### src/rtl/clock_regs_pkg.sv
// clock_regs_pkg: register map, CTRL/STATUS bit positions and load FSM encoding shared by clock_regs.
package clock_regs_pkg;
  localparam logic [7:0] ADDR_SET_SEC  = 8'h00;
  localparam logic [7:0] ADDR_SET_MIN  = 8'h01;
  localparam logic [7:0] ADDR_SET_HRS  = 8'h02;
  localparam logic [7:0] ADDR_CTRL     = 8'h03;
  localparam logic [7:0] ADDR_COLOR    = 8'h04;
  localparam logic [7:0] ADDR_STATUS   = 8'h05;
  localparam logic [7:0] ADDR_TIME_SEC = 8'h08;
  localparam logic [7:0] ADDR_TIME_MIN = 8'h09;
  localparam logic [7:0] ADDR_TIME_HRS = 8'h0A;
  localparam logic [7:0] ADDR_ID       = 8'h0F;
  localparam int CTRL_HALT = 0;
  localparam int CTRL_SYNC = 1;
  localparam int CTRL_LOAD = 2;
  localparam int STAT_BUSY = 0;
  localparam int STAT_ERR  = 1;
  typedef enum logic [1:0] {ST_IDLE, ST_WAIT_TICK, ST_APPLY} state_e;
  typedef enum logic [1:0] {FLD_SEC, FLD_MIN, FLD_HRS} field_e;
endpackage

### src/rtl/bcd_time_check.sv
// bcd_time_check: combinational BCD range check for a seconds, minutes or hours value.
//   i_field  which time field the byte is destined for
//   i_data   packed BCD byte {tens, units}
//   o_valid  high when the byte is a legal value for that field
module bcd_time_check
  import clock_regs_pkg::*;
(
  input  field_e     i_field,
  input  logic [7:0] i_data,
  output logic       o_valid
);
  logic [3:0] w_units;
  logic [3:0] w_tens;
  assign w_units = i_data[3:0];
  assign w_tens  = i_data[7:4];
  // Hours top out at 23, so tens==2 further limits units to 0..3.
  assign o_valid = (w_units <= 4'd9) &&
                   ((i_field == FLD_HRS) ? ((w_tens < 4'd2) || (w_tens == 4'd2 && w_units <= 4'd3))
                                         : (w_tens <= 4'd5));
endmodule

### src/rtl/clock_regs.sv
// clock_regs: SPI command register bank holding time-set shadows, control bits and colour base.
//   clk, reset_n                       clock and asynchronous active-low reset
//   cmd_write/cmd_read/addr/wdata      one-cycle command strobes from cmdProc
//   sec_tick, cur_sec/min/hrs          timekeeper tick and live BCD time
//   rd_data, rd_valid                  registered read reply, valid 1 cycle after cmd_read
//   load_pulse, load_sec/min/hrs       atomic time load into the timekeeper
//   halt, color_base                   control outputs
module clock_regs
  import clock_regs_pkg::*;
#(
  parameter logic [7:0] ID_VALUE = 8'hC1,
  parameter int         COLOR_W  = 4
) (
  input  logic               clk,
  input  logic               reset_n,
  input  logic               cmd_write,
  input  logic               cmd_read,
  input  logic [7:0]         cmd_addr,
  input  logic [7:0]         cmd_wdata,
  input  logic               sec_tick,
  input  logic [6:0]         cur_sec,
  input  logic [6:0]         cur_min,
  input  logic [5:0]         cur_hrs,
  output logic [7:0]         rd_data,
  output logic               rd_valid,
  output logic               load_pulse,
  output logic [6:0]         load_sec,
  output logic [6:0]         load_min,
  output logic [5:0]         load_hrs,
  output logic               halt,
  output logic [COLOR_W-1:0] color_base
);
  state_e             r_state;
  logic [6:0]         r_set_sec;
  logic [6:0]         r_set_min;
  logic [5:0]         r_set_hrs;
  logic [6:0]         r_snap_min;
  logic [5:0]         r_snap_hrs;
  logic               r_halt;
  logic               r_sync;
  logic               r_err;
  logic [COLOR_W-1:0] r_color;
  logic [7:0]         r_rd_data;
  logic               r_rd_valid;
  logic               r_load_pulse;
  logic [6:0]         r_load_sec;
  logic [6:0]         r_load_min;
  logic [5:0]         r_load_hrs;
  logic               w_busy;
  logic               w_set_wr;
  logic               w_bcd_ok;
  logic               w_set_ok;
  logic               w_ctrl_wr;
  logic               w_load_req;
  logic [7:0]         w_rd_mux;

  assign w_busy     = (r_state != ST_IDLE);
  assign w_set_wr   = cmd_write && (cmd_addr == ADDR_SET_SEC || cmd_addr == ADDR_SET_MIN || cmd_addr == ADDR_SET_HRS);
  assign w_set_ok   = w_set_wr && w_bcd_ok && !w_busy;
  assign w_ctrl_wr  = cmd_write && (cmd_addr == ADDR_CTRL);
  assign w_load_req = w_ctrl_wr && cmd_wdata[CTRL_LOAD];

  bcd_time_check u_check (
    .i_field (field_e'(cmd_addr[1:0])),
    .i_data  (cmd_wdata),
    .o_valid (w_bcd_ok)
  );

  always_comb begin
    w_rd_mux = 8'h00;
    case (cmd_addr)
      ADDR_SET_SEC:  w_rd_mux = {1'b0, r_set_sec};
      ADDR_SET_MIN:  w_rd_mux = {1'b0, r_set_min};
      ADDR_SET_HRS:  w_rd_mux = {2'b00, r_set_hrs};
      ADDR_CTRL:     w_rd_mux = {6'b0, r_sync, r_halt};
      ADDR_COLOR:    w_rd_mux = 8'(r_color);
      ADDR_STATUS:   w_rd_mux = {6'b0, r_err, w_busy};
      ADDR_TIME_SEC: w_rd_mux = {1'b0, cur_sec};
      ADDR_TIME_MIN: w_rd_mux = {1'b0, r_snap_min};
      ADDR_TIME_HRS: w_rd_mux = {2'b00, r_snap_hrs};
      ADDR_ID:       w_rd_mux = ID_VALUE;
      default:       w_rd_mux = 8'h00;
    endcase
  end

  always_ff @(posedge clk or negedge reset_n) begin
    if (!reset_n) begin
      r_set_sec  <= '0;
      r_set_min  <= '0;
      r_set_hrs  <= '0;
      r_snap_min <= '0;
      r_snap_hrs <= '0;
      r_halt     <= 1'b0;
      r_sync     <= 1'b0;
      r_err      <= 1'b0;
      r_color    <= '0;
      r_rd_data  <= '0;
      r_rd_valid <= 1'b0;
    end else begin
      if (w_set_ok && cmd_addr == ADDR_SET_SEC) r_set_sec <= cmd_wdata[6:0];
      if (w_set_ok && cmd_addr == ADDR_SET_MIN) r_set_min <= cmd_wdata[6:0];
      if (w_set_ok && cmd_addr == ADDR_SET_HRS) r_set_hrs <= cmd_wdata[5:0];
      if (w_set_wr && !w_set_ok) r_err <= 1'b1;
      else if (cmd_write && cmd_addr == ADDR_STATUS && cmd_wdata[STAT_ERR]) r_err <= 1'b0;
      if (w_ctrl_wr) begin
        r_halt <= cmd_wdata[CTRL_HALT];
        r_sync <= cmd_wdata[CTRL_SYNC];
      end
      if (cmd_write && cmd_addr == ADDR_COLOR) r_color <= cmd_wdata[COLOR_W-1:0];
      r_rd_valid <= cmd_read;
      if (cmd_read) r_rd_data <= w_rd_mux;
      // Reading TIME_SEC freezes min/hrs so the following reads form one coherent time.
      if (cmd_read && cmd_addr == ADDR_TIME_SEC) begin
        r_snap_min <= cur_min;
        r_snap_hrs <= cur_hrs;
      end
    end
  end

  // Load outputs are registered on entry to APPLY so load_pulse is high exactly in the APPLY cycle.
  always_ff @(posedge clk or negedge reset_n) begin
    if (!reset_n) begin
      r_state      <= ST_IDLE;
      r_load_pulse <= 1'b0;
      r_load_sec   <= '0;
      r_load_min   <= '0;
      r_load_hrs   <= '0;
    end else begin
      r_load_pulse <= 1'b0;
      case (r_state)
        ST_IDLE: if (w_load_req) begin
          r_state <= cmd_wdata[CTRL_SYNC] ? ST_WAIT_TICK : ST_APPLY;
          if (!cmd_wdata[CTRL_SYNC]) begin
            r_load_pulse <= 1'b1;
            r_load_sec   <= r_set_sec;
            r_load_min   <= r_set_min;
            r_load_hrs   <= r_set_hrs;
          end
        end
        ST_WAIT_TICK: if (sec_tick) begin
          r_state      <= ST_APPLY;
          r_load_pulse <= 1'b1;
          r_load_sec   <= r_set_sec;
          r_load_min   <= r_set_min;
          r_load_hrs   <= r_set_hrs;
        end
        default: r_state <= ST_IDLE;
      endcase
    end
  end

  assign rd_data    = r_rd_data;
  assign rd_valid   = r_rd_valid;
  assign load_pulse = r_load_pulse;
  assign load_sec   = r_load_sec;
  assign load_min   = r_load_min;
  assign load_hrs   = r_load_hrs;
  assign halt       = r_halt;
  assign color_base = r_color;
endmodule
### config.mk
export PLATFORM = ihp-sg13g2
export DESIGN_NAME = clock_regs
export DESIGN_NICKNAME = d
export VERILOG_FILES = /design/src/rtl/clock_regs_pkg.sv /design/src/rtl/bcd_time_check.sv /design/src/rtl/clock_regs.sv
export SDC_FILE = /design/constraint.sdc
export NUM_CORES = 1
export LEC_CHECK = 0
export ABC_AREA = 0
export BUFFER_PORTS_ARGS = -buffer_cell sg13g2_buf_2
export CAP_MARGIN = 20
export CELL_PAD_IN_SITES_DETAIL_PLACEMENT = 0
export CELL_PAD_IN_SITES_GLOBAL_PLACEMENT = 1
export CORE_MARGIN = 22
export CORE_UTILIZATION = 41
export CTS_CLUSTER_DIAMETER = 150
export DETAILED_ROUTE_END_ITERATION = 12
export GPL_ROUTABILITY_DRIVEN = 0
export PLACE_DENSITY = 0.81
export SYNTH_ARGS = -nofsm -noshare
export SYNTH_HDL_FRONTEND = slang
export SYNTH_HIERARCHICAL = 1
export SYNTH_SLANG_ARGS = --single-unit
### constraint.sdc
create_clock -name clk -period 1.4 [get_ports clk]
set_clock_uncertainty 0.1 [all_clocks]
set_input_delay 0.14 -clock clk [delete_from_list [all_inputs] [get_ports clk]]
set_output_delay 0.14 -clock clk [all_outputs]
set_load 0.02 [all_outputs]
==> results of run 1 <==
[layout make-up]
class                      instances  area share (%)
sequential                        72            45.0
multi-input combinational        181            29.5
timing repair buffer             149            19.3
clock buffer                      17            5.00
inverter                          10           0.717
clock inverter                     8           0.555
[flip-flops by register name, indices dropped and copies added (netlist names)]
register,flops
load_pulse,1
load_hrs,6
load_min,7
r_err,1
r_set_hrs,6
halt,1
load_sec,7
r_set_sec,7
r_snap_min,7
rd_valid,1
r_snap_hrs,6
r_sync,1
r_set_min,7
rd_data,8
color_base,4
r_state,2
[cells in the final DEF, fill, tap and decap left out, drive strengths merged, types with 12 or more instances in the layout]
cell type	netlist	final
inv	10	18
nor2	12	12
dfrbpq	72	72
buf	15	144
dlygate4sd3	0	22
mux2	67	67
o21ai	16	16
a21oi	14	14
nand2	16	16
[worst paths after layout]
kind	to
hold / removal	rd_data[6]
hold reg to reg	r_state[0]
min in group asynchronous	rd_data[0]
max in group asynchronous	load_sec[0]
setup / recovery	r_set_sec[4]
setup reg to reg	load_hrs[2]
[critical path, stage by stage]
cell           delay (ns)
dlygate4sd3_1        0.37
buf_2                0.10
nor4_2               0.11
nor4_2               0.06
nor2_2               0.07
nand4_1              0.17
buf_1                0.12
nor2_2               0.07
buf_8                0.10
mux2_1               0.16
[per-layer routing]
metal   vias up  GRT usage [%]
Metal5        -              0
Metal4        2         0.0508
Metal3       51           11.2
Metal2     1154           14.8
Metal1     1363              -
[cells by family (layout without fill, tap and decap cells)]
group           after synthesis  after routing  synth area share, %
compound gates               44             44                 7.21
buf+inv                      25            184                 3.66
flops                        72             72                 58.2
mux                          67             67                 20.1
simple gates                 70             70                 10.8
[what timing repair did]
item / in CTS / in global routing
setup endpoints to repair: 0 / 14
hold endpoints to repair: 34 / 0
hold buffers: 22 / 0
gates resized for setup: 0 / 1
setup buffers: 0 / 1
[Yosys cell counts (3+ instances only)]
library cell | count | area (um2)
nor2b_1 | 8 | 72.6
mux2_1 | 67 | 1220
nor4_2 | 3 | 65.3
nor2_1 | 10 | 72.6
and2_1 | 10 | 90.7
a22oi_1 | 10 | 108
inv_1 | 9 | 49.0
a221oi_1 | 3 | 43.5
buf_2 | 4 | 36.3
dfrbpq_1 | 72 | 3530
nand2_1 | 16 | 116
nand3_1 | 8 | 72.6
nand4_1 | 4 | 43.5
nand3b_1 | 4 | 50.8
a21oi_1 | 14 | 127
o21ai_1 | 16 | 145
buf_1 | 8 | 58.1
buf_8 | 3 | 70.8
[power groups by stage]
stage / registers [mW] / clock network [mW] / logic (mW)
floorplan: 2.89 / 0 / 0.0792
global placement: 2.89 / 0 / 0.217
detailed placement: 2.89 / 0 / 0.221
CTS: 2.86 / 1.46 / 0.259
global route: 2.86 / 1.55 / 0.280
finish: 2.86 / 1.43 / 0.259
==> out/results.txt, run 1 <==
Status - complete, but fails checks
Failing checks - fanout limit
Final core occ - 55.1%
Lkg Pwr - 454 nW
Hold Crit Class - input pin to flop
Worst-path clk slew - 0.03 ns
Clock latency on the worst-skew pair - 0.33 ns
Area Growth Syn to Fin - 29.5%
Actual slew at the worst max-slew pin - 0.217 ns
Multi-input gate area - 2310 um2
CTS Root Cell - buf_4
Final #Nets - 472
Max-slew headroom - 91.4%
Port Buf Inserts - 75
Routed Metal3 length - 5940 um
Clock Power Share - 31.5%
H-Tree Depth - 4
RR Startpoint - r_state[0]
Placed cell count - 389
Max-fanout violation count - 1
Syn Std Cell Area - 6060 um2
Synth Register Bits - 72
Clk buf depth - 2
Worst slack, placed - -0.0246 ns
First-pass GRT wire length - 18900 um
Area after DPL - 7020 um2
# rows - 31
Tapcells - 0
Final instance area - 7840 um2
Crit end category - flop
Pint - 3.85 mW
Netlist cell types - 25
Vias per cell - 5.88
Max Clk Rate - 0.734 GHz
Overflow after GRT - 0
Final period utilization - 97.4%
Tot Pwr - 4.55 mW
Combinational share of power - 5.7%
Drc violations - 0
Ys flop type - dfrbpq_1
Metal4 WL - 259 um
Syn Inst Count - 278
Die Ht - 166 um
RSZ-0062 raised after global routing - no
CP Max Fanout - 7
Clock Sinks - 72
Vias - 2570
Final WL - 12900 um
FF/Latch Area - 3530 um2
CTS tree - built
Pwr Density - 580 nW/um2
Final cell count without fillers - 437
Critical path origin - cmd_wdata[4]
Share of cells above drive strength 1 - 25.6%
Hold path depth - 4
Setup ws final - 0.0370 ns
Setup Viol. Count Final - 0
Fillers - 760
Critical Path RT - 1.51 ns
Wl on Metal2 - 6660 um
Max_cap viols - 0
Wirelength per Cell - 29.4 um
Switching share of power - 15.4%
Antenna violations before repair - 0
Syn_nets - 319
Synth warnings - 4
Initial DRC Count - 104
Setup Crit Path Kind - input pin to flop
Core area - 14200 um2
Worst VDD drop - 0.00555 V
Top-Level Pins - 76
Starting Density - 42.6%
Post-layout minimum cycle time - 1.36 ns
Register area share after synthesis - 58.2%
Fin. max-slew vios - 0
Total global-route track usage - 6.42%
Initial DRT Pass Iterations - 4
Die X - 166 um
Syn Area/Cell - 21.8 um2
R2R Setup Slk - 0.08 ns
Part of the power in registers - 62.8%
Crit start category - input pin
Crit path DAT - 1.47 ns
N_diodes - 0
Switching pwr - 0.699 mW
Reg2reg path depth - 6
Die area - 27400 um2
Largest net degree at the start of global routing - 17
Vias in the first global route - 2772
Final hold vios - 0
Highest routed layer - Metal5
DP HPWL - 10200 um
Setup TNS - 0 ns
Total CTS buffers - 17
Hold_sp - cur_sec[6]
Hold_ws - 0.0491 ns
Routed Antenna Nets - 0
Power figures use the tool's default switching activity.
==> run 2, diff against run 1 <==
Settings changed: CELL_PAD_IN_SITES_DETAIL_PLACEMENT 0 to 1.
==> run 2 against run 1 <==
Net effect: the flow finishes with violations (fanout limit, setup timing); global-route usage grew 0.90 points; utilization did not move; sequential cell count unchanged; wire length up 13%; sequential power is essentially flat; worst setup slack got worse by 0.048 ns; critical path depth is the same; first-iteration DRC count grew 28%; cell area unchanged; largest power group unchanged.
==> out/results.txt, run 2 (synthesis gave the netlist of run 1 again) <==
Status - complete, but fails checks
Failing checks - fanout limit, setup timing
Switching pwr - 0.737 mW
Crit start category - input pin
First-pass GRT wire length - 21300 um
H-Tree Depth - 4
Final #Nets - 472
Worst slack, placed - -0.0322 ns
Largest net degree at the start of global routing - 17
Total global-route track usage - 7.32%
Worst Hold Path EP - rd_data[6]
Setup Viol. Count Final - 7
Area after DPL - 7020 um2
Fin. max-slew vios - 0
Metal4 WL - 484 um
Pwr Density - 585 nW/um2
Tapcells - 0
DP HPWL - 10900 um
Final period utilization - 101%
Die area - 27400 um2
Core area - 14200 um2
Antenna violations before repair - 0
Die X - 166 um
Overflow after GRT - 0
Final instance area - 7840 um2
Wl on Metal2 - 7850 um
Area Growth Syn to Fin - 29.5%
Most common cell after layout, fill and taps aside - buf_2
Hold Crit Class - input pin to flop
Clock Power Share - 31.9%
Most frequent cells in the layout - buf_2, dfrbpq_1, mux2_1, buf_1, dlygate4sd3_1
Crit end category - flop
CP dominant cell by count - nor2_2
Final hold vios - 0
Actual slew at the worst max-slew pin - 0.247 ns
Critical Path RT - 1.52 ns
Max reg flops - 8
Setup Crit Path Kind - input pin to flop
Critical path depth - 10
Clock latency on the worst-skew pair - 0.34 ns
Max stage delay on crit path - 0.37 ns
Pint - 3.85 mW
Lkg Pwr - 414 nW
Routed Metal3 length - 6180 um
N_diodes - 0
Clock Sinks - 72
Crit path DAT - 1.53 ns
Routed Antenna Nets - 0
Share of cells above drive strength 1 - 25.6%
CTS Root Cell - buf_4
Post-layout minimum cycle time - 1.41 ns
Max Clk Rate - 0.709 GHz
WP buf/inv - 4
Part of the power in registers - 62.3%
RR Startpoint - r_state[0]
Clk buf depth - 2
Crit-path leading delay family - buffers and inverters
Combinational share of power - 5.8%
Hold path depth - 4
Starting Density - 42.6%
R2R Setup Slk - 0.11 ns
Worst-path clk slew - 0.03 ns
Total CTS buffers - 17
Port Buf Inserts - 75
Fillers - 893
RR Endpoint - load_hrs[2]
Worst path cell trace - dlygate4sd3_1 > buf_2 > a21oi_1 > nand2_1 > nor2_2 > nand4_1 > buf_1 > nor2_2 > buf_8 > mux2_1
Vias - 2719
Max-fanout violation count - 1
Vias per cell - 6.22
Drc violations - 0
Die Ht - 166 um
Initial DRT Pass Iterations - 4
Slowest CP cell - dlygate4sd3_1
Top-Level Pins - 76
Final WL - 14500 um
Max-slew headroom - 90.2%
Vias in the first global route - 2916
# rows - 31
Worst VDD drop - 0.00720 V
Reg2reg path depth - 6
Switching share of power - 16.1%
Wirelength per Cell - 33.2 um
Setup ws final - -0.0114 ns
Max_cap viols - 0
Initial DRC Count - 133
CP Max Fanout - 7
CTS tree - built
Hold_sp - cur_sec[6]
## run 2: per-layer routing
metal,GRT usage (%),vias to the layer above,part of all wire [%]
Metal1,-,1365,-
Metal2,18.9,1274,54
Metal3,11.3,80,43
Metal4,0,0,3.3
Metal5,0,-,0
## run 2: per-stage QoR
| step | util [%] | setup TNS, ns | power (mW) | hold slack (ns) | std cells |
|---|---|---|---|---|---|
| floorplan | - | -0.984 | 2.97 | 0.0722 | 278 |
| global placement | 49.3 | 0 | 3.10 | 0.148 | 389 |
| detailed placement | 49.3 | -0.306 | 3.11 | 0.163 | 389 |
| CTS | 54.9 | 0 | 4.59 | 0.0112 | 436 |
| global route | 55.1 | -0.128 | 4.73 | 0.0270 | 437 |
| finish | 55.1 | -0.0552 | 4.59 | 0.0295 | 437 |
## run 2: tightest hold or removal path, delay by kind of cell
family          cells  cell delay, ns
compound gates      2            0.13
buf+inv             1            0.06
mux                 1            0.11
## run 2: timing repair
action                     4_1_cts  5_1_grt
resized for setup                0        1
hold endpoints to repair        35        0
setup buffers                    0        1
hold buffers                    22        0
setup endpoints to repair        0       14
## run 2: cell type report
class / count / area (um2) / area share [%]
multi-input cells: 181 / 2310 / 29.5
repair buffers: 149 / 1510 / 19.3
flip-flops and latches: 72 / 3530 / 45.0
clock buffers: 17 / 392 / 5.00
clock inverters: 8 / 43.5 / 0.555
inverters: 10 / 56.2 / 0.717
## run 2: power groups by stage
stage | clock (mW) | combinational (mW) | sequential (mW)
after detailed placement | 0 | 0.224 | 2.89
after CTS | 1.47 | 0.263 | 2.86
after global routing | 1.59 | 0.287 | 2.86
final | 1.46 | 0.266 | 2.86
after global placement | 0 | 0.217 | 2.89
after floorplan | 0 | 0.0792 | 2.89
## run 2: worst max-delay path by stage
stage,start,endpoint,slack [ns]
finish,cmd_wdata[5],r_set_sec[6],-0.01
detailed placement,cmd_addr[5],load_hrs[2],-0.03
global route,cmd_wdata[5],r_set_sec[3],-0.02
global placement,cmd_addr[4],r_set_min[6],0.02
CTS,cmd_wdata[1],r_set_sec[6],0.01
floorplan,cmd_addr[4],load_hrs[5],-0.05
